**src/rtl/pipe_stall_ctrl.sv**
```systemverilog
// Pipeline stall/flush sequencer for the 5-stage core, with an EX-stall watchdog.
// Optional: define STALL_PERF_CNT_EN to add a saturating stalled-cycle counter (stall_cnt_o).
module pipe_stall_ctrl #(
  parameter int EX_TIMEOUT = 64
`ifdef STALL_PERF_CNT_EN
  ,
  parameter int CNT_W = 32
`endif
) (
  input  logic       clk,
  input  logic       rst,
  input  logic       stallreq_id_i,
  input  logic       stallreq_ex_i,
  input  logic       flush_req_i,
  output logic [5:0] stall_o,
  output logic       flush_o,
  output logic       timeout_o,
  output logic [1:0] state_o
`ifdef STALL_PERF_CNT_EN
  ,
  output logic [CNT_W-1:0] stall_cnt_o
`endif
);

  localparam int CW = $clog2(EX_TIMEOUT + 1);

  typedef enum logic [1:0] {
    RUN     = 2'd0,
    ID_HOLD = 2'd1,
    EX_HOLD = 2'd2,
    FLUSH   = 2'd3
  } state_t;

  state_t        state, state_nxt;
  logic [CW-1:0] ex_cnt, ex_cnt_nxt;
  logic          wd_fire;

  // ex_cnt includes the cycle that first raised the EX stall, so EX_TIMEOUT-1 stalled cycles precede release.
  always_comb begin
    state_nxt  = state;
    ex_cnt_nxt = '0;
    stall_o    = 6'b000000;
    wd_fire    = (state == EX_HOLD) && stallreq_ex_i && !flush_req_i &&
                 (ex_cnt == CW'(EX_TIMEOUT - 1));

    if (rst && !flush_req_i && (state != FLUSH) && !wd_fire) begin
      if (stallreq_ex_i)
        stall_o = 6'b001111;
      else if (stallreq_id_i)
        stall_o = 6'b000111;
    end

    if (flush_req_i)
      state_nxt = FLUSH;
    else if (wd_fire)
      state_nxt = RUN;
    else begin
      case (state)
        RUN, ID_HOLD, EX_HOLD: begin
          if (stallreq_ex_i)
            state_nxt = EX_HOLD;
          else if (stallreq_id_i)
            state_nxt = ID_HOLD;
          else
            state_nxt = RUN;
        end
        FLUSH:   state_nxt = RUN;
        default: state_nxt = RUN;
      endcase
    end

    if (state_nxt == EX_HOLD)
      ex_cnt_nxt = (state == EX_HOLD) ? ex_cnt + CW'(1) : CW'(1);
  end

  always_ff @(posedge clk or negedge rst) begin
    if (!rst) begin
      state     <= RUN;
      ex_cnt    <= '0;
      flush_o   <= 1'b0;
      timeout_o <= 1'b0;
    end else begin
      state     <= state_nxt;
      ex_cnt    <= ex_cnt_nxt;
      flush_o   <= (state_nxt == FLUSH);
      timeout_o <= timeout_o | wd_fire;
    end
  end

  assign state_o = state;

`ifdef STALL_PERF_CNT_EN
  // Saturates rather than wrapping so a long-running core never reports a small count.
  always_ff @(posedge clk or negedge rst) begin
    if (!rst)
      stall_cnt_o <= '0;
    else if ((stall_o != 6'b000000) && (stall_cnt_o != {CNT_W{1'b1}}))
      stall_cnt_o <= stall_cnt_o + CNT_W'(1);
  end
`endif

endmodule

```
**config.mk**
```make
export PLATFORM = ihp-sg13g2
export DESIGN_NAME = pipe_stall_ctrl
export DESIGN_NICKNAME = d
export VERILOG_FILES = /design/src/rtl/pipe_stall_ctrl.sv
export SDC_FILE = /design/constraint.sdc
export NUM_CORES = 1
export LEC_CHECK = 0
export ABC_AREA = 0
export ABC_CLOCK_PERIOD_IN_PS = 900
export BUFFER_PORTS_ARGS = -buffer_cell sg13g2_buf_2
export CELL_PAD_IN_SITES_DETAIL_PLACEMENT = 1
export CELL_PAD_IN_SITES_GLOBAL_PLACEMENT = 1
export CORE_AREA = 20 20 83 86
export CTS_CLUSTER_SIZE = 5
export DETAILED_ROUTE_END_ITERATION = 6
export DIE_AREA = 0 0 103 106
export GPL_TIMING_DRIVEN = 0
export PLACE_DENSITY = 0.5
export RECOVER_POWER = 100
export SLEW_MARGIN = 25
export SYNTH_ARGS = -nofsm -noshare
export SYNTH_HDL_FRONTEND = slang
export SYNTH_SLANG_ARGS = --single-unit
```
**constraint.sdc**
```tcl
create_clock -name clk -period 0.9 [get_ports clk]
set_input_delay 0.135 -clock clk [delete_from_list [all_inputs] [get_ports clk]]
set_output_delay 0.135 -clock clk [all_outputs]
set_load 0.02 [all_outputs]
```
==> results by group, run 1 <==
Cells and area
  – # nets final: 90
  – FILL cells: 285
  – Ant diodes: 0
  – Area added between synthesis and finish: 28.4%
  – Fin area: 1260 um^2
  – Share of post-route cells with drive strength above 1: 23.8%

Synth
  – Synth top area share: 55.1%
  – Xor/xnor share of the synthesized area: 5.94%
  – Largest family of logic cells by synthesized area: simple AND/OR/NAND/NOR gates
  – Simple-Gate Fraction of Synth Area: 28.0%
  – Register bit total from synthesis: 11
  – Cell count after synthesis: 57
  – Most area-hungry cell type in the Yosys netlist: dfrbpq_1
  – Primary FF master, synth: dfrbpq_1
  – Multiplexer share of the synthesized area: 0%
  – Cell variety after synth: 21
  – Top cells by count, synth: dfrbpq_1, nor2_1, buf_1, nand2_1, o21ai_1
  – Largest cells by area after synthesis: dfrbpq_1, nand3b_1, nor2_1
  – Mapped Avg Cell Area: 17.2 um^2
  – Synthesized cell area: 978 um^2
  – Yosys Warn Count: 1
  – Compound-Gate Fraction of Synth Area: 4.64%
  – Most numerous cell in the Yosys netlist: dfrbpq_1
  – Seq/Total Area, Yosys: 55.1%

Clocking
  – H-Tree Depth: 1
  – Clock Tree Root: buf_2
  – Worst-path clk slew: 0.06 ns
  – CTS tree: built
  – Maximum clock path buffer count: 2
  – Clk Latency, worst-skew pair: 0.16 ns
  – Hold buffers post-CTS: 0
  – TritonCTS Sinks: 11
  – Cts bufs inserted: 3

Critical path
  – Nature of the critical path startpoint: flop
  – CP Max Fanout: 3
  – Req. time, crit path: 0.76 ns
  – Setup Crit Path Kind: flop to primary output
  – Critical Path End Type: primary output
  – Critical Path AT: 1.06 ns

Timing
  – Unrepaired setup endpoints after global routing: true
  – Final slew viol count: 0
  – Final hold slack: 0.0753 ns
  – Worst-margin pin slew: 0.213 ns
  – Hold Violations, Final: 0
  – Period utilization: 133%
  – Max Clk Rate: 835 MHz
  – Worst slew margin: 91.5%
  – Clock Skew: 0.00262 ns
  – Min cycle time layout: 1.20 ns
  – Final setup vio count: 5
  – Max-fanout violation count: 0
  – Final setup margin: -0.297 ns

GRT
  – Initial antenna violation count: 0
  – Pin count of the biggest net entering global routing: 9
  – First-pass GRT wire length: 3340 um
  – Vias in the first global route: 517
  – GRT overflow: 0
  – Gr usage total: 2.92%

Placed design
  – Port-buffer cells: 12
  – Placed instance area: 1120 um^2
  – DP Worst Slack: -0.153 ns
  – Post-DP HPWL: 1350 um
  – Gpl congestion: 0.515

Floorplan
  – IO Count: 15
  – # rows: 16
  – CORE AREA: 3770 um^2
  – Die Ht: 106 um
  – Initial core utilization: 25.9%
  – Die area: 10,900 um^2
  – N_taps: 0
  – Die Span X: 103 um

Outcome
  – Status: complete, but fails checks
  – Violated checks: setup timing

Detailed routing
  – Routed Antenna Nets: 0
  – # DRC: 0
  – Final wirelength: 1960 um
  – Detailed Route Iter0 Violations: 20
  – Drt first pass iters: 4
  – Via density: 5.19
  – Highest routed layer: Metal4
  – Metal2 Wirelength: 1070 um
  – WL/cell: 23.4 um
  – Metal4 wire len: 13 um
  – Wire length on Metal3: 879 um
  – Via count: 436

Power
  – Pwr Density: 740 nW/um^2
  – Leak Pwr: 155 nW
  – Maximum vdd drop: 2820 uV

Job
  – Max Cap Viol: 0

Hold path
  – HP Class: input pin to flop
sequential cells by signal, indices dropped and copies added, names as in the netlist:
signal	cells
ex_cnt	7
flush_o	1
state_o	2
timeout_o	1
cell usage in the layout (no fill, tap or decap), types with 3 or more instances in the layout:
cell and instances:
inv_1 4, nor2_1 4, dfrbpq_1 6, nand3b_1 3, nand2b_1 3, o21ai_1 4, dfrbpq_2 5, buf_2 9
nand2_1 4, buf_8 3, buf_1 18
worst max-delay path, cell delays in order, from the launching register on:
cell	delay, ns
dfrbpq_2	0.21
nand4_1	0.14
buf_2	0.12
nor4_2	0.17
nor3_2	0.09
buf_2	0.09
buf_8	0.08
report_power, final:
part,switching [mW],internal [mW]
combinational,0.0488,0.0384
sequential,0.00705,0.666
clock,0.0987,0.0699
per-layer routing:
metal,vias to the layer above,global-route usage (%)
Metal1,245,-
Metal3,2,4.51
Metal5,-,0
Metal4,0,0.414
Metal2,189,7.22
area by class of cell:
| type | count | area [um^2] | area share [%] |
|---|---|---|---|
| tie cells | 2 | 14.5 | 1.16 |
| multi-input cells | 37 | 388 | 30.9 |
| clock inverters | 1 | 5.44 | 0.434 |
| plain buffers | 5 | 39.9 | 3.18 |
| repair buffers | 22 | 216 | 17.2 |
| flip-flops and latches | 11 | 548 | 43.6 |
| clock buffers | 3 | 27.2 | 2.17 |
| inverters | 3 | 16.3 | 1.30 |
timing repair:
action	CTS	global route
endpoints found under the setup margin	5	7
gates resized for setup	3	4
pin swaps	4	6
setup buffers	12	3
final timing paths:
check / start / to / slack [ns] / depth (start not counted)
setup / recovery: ex_cnt[3]$_DFF_PN0_ / stall_o[1] / -0.30 / 6
hold / removal: flush_req_i / flush_o$_DFF_PN0_ / 0.08 / 1
setup reg to reg: ex_cnt[3]$_DFF_PN0_ / timeout_o$_DFF_PN0_ / -0.02 / 5
hold reg to reg: ex_cnt[6]$_DFF_PN0_ / ex_cnt[6]$_DFF_PN0_ / 0.29 / 2
max in group asynchronous: rst / ex_cnt[0]$_DFF_PN0_ / 0.51 / 2
min in group asynchronous: rst / ex_cnt[4]$_DFF_PN0_ / 0.32 / 2
kinds of logic (layout without fill, tap and decap cells):
group,Yosys count,in the layout
compound gates,5,5
xor+xnor,4,4
buf+inv,8,34
flops,11,11
other cells,1,2
simple gates,28,28
per-stage QoR:
stage / power [mW] / util [%] / std cells / setup TNS, ns
2_1_floorplan: 0.728 / - / 58 / 0
3_3_place_gp: 0.763 / 29.4 / 70 / -0.562
4_1_cts: 0.941 / 33.8 / 88 / -1.59
3_5_place_dp: 0.764 / 29.8 / 72 / -0.458
5_1_grt: 0.961 / 33.3 / 84 / -1.62
6_report: 0.929 / 33.3 / 84 / -1.14
Note: power is estimated with default switching activity, not from simulation.
==> run 2: changes to the inputs <==
Settings changed: ABC_AREA 0 to 1, PLACE_DENSITY 0.5 to 0.52.
==> results by group, run 2 <==
GRT
  – Gr usage total: 3.05% (was 2.92%)
  – Pin count of the biggest net entering global routing: 9 (unchanged)
  – GRT overflow: 0 (unchanged)
  – Initial antenna violation count: 0 (unchanged)
  – Vias in the first global route: 526 (was 517)
  – First-pass GRT wire length: 3490 um (was 3340 um)

Hold path
  – HP Class: input pin to flop (unchanged)
  – Sink of the worst hold path: flush_o$_DFF_PN0_ (unchanged)
  – Hold Path Depth: 1 (unchanged)
  – Worst Min Path Start: flush_req_i (unchanged)

Synth
  – Cell count after synthesis: 65 (was 57)
  – Register bit total from synthesis: 11 (unchanged)
  – Cell variety after synth: 16 (was 21)
  – Primary FF master, synth: dfrbpq_1 (unchanged)
  – Synthesized cell area: 987 um^2 (was 978 um^2)
  – Largest cells by area after synthesis: dfrbpq_1, nand2_1, nor2b_1 (was dfrbpq_1, nand3b_1, nor2_1)
  – Synth top area share: 54.6% (was 55.1%)
  – Most area-hungry cell type in the Yosys netlist: dfrbpq_1 (unchanged)
  – Seq/Total Area, Yosys: 54.6% (was 55.1%)
  – Mapped Avg Cell Area: 15.2 um^2 (was 17.2 um^2)
  – Yosys Warn Count: 1 (unchanged)
  – Top cells by count, synth: dfrbpq_1, nand2_1, nor2b_1 (was dfrbpq_1, nor2_1, buf_1, nand2_1, o21ai_1)

Clocking
  – Maximum clock path buffer count: 2 (unchanged)
  – TritonCTS Sinks: 11 (unchanged)
  – Clk Latency, worst-skew pair: 0.16 ns (about the same)
  – Cts bufs inserted: 3 (unchanged)
  – Worst-path clk slew: 0.07 ns (was 0.06 ns)
  – Clock Tree Root: buf_2 (unchanged)
  – CTS tree: built (unchanged)
  – H-Tree Depth: 1 (unchanged)

Outcome
  – Status: complete, but fails checks (unchanged)
  – Violated checks: setup timing (unchanged)

Critical path
  – Crit-path cells: nand3_1 -> nor3_2 -> nand3_1 -> nand2_1 -> nor2_2 -> buf_1 -> buf_8 (was nand4_1 -> buf_2 -> nor4_2 -> nor3_2 -> buf_2 -> buf_8)
  – Slowest CP cell: dfrbpq_2 (unchanged)
  – Worst setup path start: ex_cnt[0]$_DFF_PN0_ (was ex_cnt[3]$_DFF_PN0_)
  – Critical Path End Type: primary output (unchanged)
  – RR Startpoint: ex_cnt[0]$_DFF_PN0_ (was ex_cnt[3]$_DFF_PN0_)
  – CP Max Fanout: 3 (unchanged)
  – Req. time, crit path: 0.76 ns (about the same)
  – Flop2flop setup slack: -0.22 ns (was -0.02 ns)
  – Reg-to-Reg End: timeout_o$_DFF_PN0_ (unchanged)
  – R2R depth: 10 (was 5)
  – Nature of the critical path startpoint: flop (unchanged)
  – CP peak stage delay: 0.20 ns (was 0.21 ns)
  – Setup Crit Path Kind: flop to primary output (unchanged)
  – Most used cell, CP: nand3_1 (was buf_2)
  – Critical Path AT: 1.01 ns (was 1.06 ns)

Floorplan
  – # rows: 16 (unchanged)
  – Die Span X: 103 um (unchanged)
  – IO Count: 15 (unchanged)
  – Die area: 10,900 um^2 (unchanged)
  – Die Ht: 106 um (unchanged)
  – CORE AREA: 3770 um^2 (unchanged)
  – N_taps: 0 (unchanged)
  – Initial core utilization: 26.2% (was 25.9%)

Timing
  – Final hold slack: 0.0790 ns (was 0.0753 ns)
  – Hold Violations, Final: 0 (unchanged)
  – Worst-margin pin slew: 0.204 ns (was 0.213 ns)
  – Period utilization: 127% (was 133%)
  – Final setup margin: -0.247 ns (was -0.297 ns)
  – Worst slew margin: 91.9% (was 91.5%)
  – Clock Skew: 0.00184 ns (was 0.00262 ns)
  – Final setup vio count: 11 (was 5)
  – Max-fanout violation count: 0 (unchanged)
  – Max Clk Rate: 872 MHz (was 835 MHz)
  – Min cycle time layout: 1.15 ns (was 1.20 ns)
  – Final slew viol count: 0 (unchanged)
  – Unrepaired setup endpoints after global routing: true (unchanged)

Power
  – Power Total: 936 uW (was 929 uW)
  – Maximum vdd drop: 5470 uV (was 2820 uV)
  – Pwr Density: 663 nW/um^2 (was 740 nW/um^2)
  – Leak Pwr: 147 nW (was 155 nW)

Detailed routing
  – Drt first pass iters: 4 (unchanged)
  – WL/cell: 19.9 um (was 23.4 um)
  – Final wirelength: 2110 um (was 1960 um)
  – Via count: 508 (was 436)
  – Detailed Route Iter0 Violations: 21 (was 20)
  – # DRC: 0 (unchanged)
  – Via density: 4.79 (was 5.19)
  – Routed Antenna Nets: 0 (unchanged)

Cells and area
  – Area added between synthesis and finish: 43.0% (was 28.4%)
  – Biggest register: ex_cnt (unchanged)
  – Ant diodes: 0 (unchanged)
  – # nets final: 112 (was 90)
  – Fin area: 1410 um^2 (was 1260 um^2)
  – Max FFs per register: 7 (unchanged)
  – Most common cell after layout, fill and taps aside: buf_1 (unchanged)
  – Share of post-route cells with drive strength above 1: 27.4% (was 23.8%)
  – FILL cells: 284 (was 285)
  – Commonest non-fill, non-tap cells in the layout: buf_1, buf_2, nand2_1 (was buf_1, buf_2, dfrbpq_1)

Placed design
  – Gpl congestion: 0.511 (was 0.515)
  – Placed instance area: 1130 um^2 (was 1120 um^2)
  – Post-DP HPWL: 1440 um (was 1350 um)
  – Port-buffer cells: 12 (unchanged)

Job
  – Max Cap Viol: 0 (unchanged)
## run 2: changes by cell type after synthesis, moves of 3 or more
cell	before	now
o21ai_1	4	1
inv_1	3	7
nand2_1	4	11
nor2b_1	2	8
## run 2: report_power, final
part           internal [mW]  switching (mW)  total, mW
registers              0.663         0.00386      0.666
clock network         0.0701           0.103      0.173
logic                 0.0449          0.0523     0.0972
## run 2: kinds of logic (layout without fill, tap and decap cells)
kind of cell	Yosys count	in the layout	synth area share (%)
compound gates	3	3	2.76
simple gates	38	38	34.4
flops	11	11	54.6
buf+inv	12	52	7.54
other cells	1	2	0.735
## run 2: worst max-delay path: cells and delay by family, from the launching register on
kind                   cells  cell delay [ns]
DFF                        1             0.20
buffers and inverters      2             0.17
and+or+nand+nor            5             0.48
## run 2: area by class of cell
cell class	count	area [um^2]	share of cell area [%]
inverters	8	45.4	3.21
tie cells	2	14.5	1.03
clock inverters	1	5.44	0.386
clock buffers	3	27.2	1.93
repair buffers	36	354	25.1
plain buffers	4	32.7	2.31
multi-input cells	41	388	27.5
flip-flops and latches	11	544	38.6
## run 2: metal layers
metal | vias up | routed length (um) | track usage, %
Metal4 | 0 | 2 | 0
Metal1 | 288 | - | -
Metal2 | 218 | 1140 | 7.86
Metal5 | - | 0 | 0
Metal3 | 2 | 967 | 4.81
## run 2: stage by stage
stage | setup TNS, ns | instances | utilization (%) | setup WS (ns)
final | -1.75 | 106 | 37.4 | -0.247
after global routing | -2.84 | 106 | 37.4 | -0.359
after CTS | -2.14 | 102 | 35.7 | -0.295
after detailed placement | -1.39 | 80 | 30.0 | -0.239
after global placement | -1.49 | 78 | 29.6 | -0.251
after floorplan | 0 | 66 | - | 0.0257
## run 2: repair_timing
action | 4_1_cts | 5_1_grt
pin swaps | 4 | 7
endpoints found under the setup margin | 10 | 12
resized for setup | 7 | 9
setup buffers | 35 | 7
hold buffers | 0 | 0
endpoints found under the hold margin | 0 | 0
## run 2: how the worst max path moves through the flow
stage | end | slack (ns) | depth (start not counted)
6_report | stall_o[0] | -0.25 | 7
2_1_floorplan | stall_o[3] | 0.03 | 6
3_5_place_dp | stall_o[3] | -0.24 | 6
4_1_cts | stall_o[1] | -0.29 | 7
5_1_grt | stall_o[0] | -0.36 | 7
3_3_place_gp | stall_o[3] | -0.25 | 6
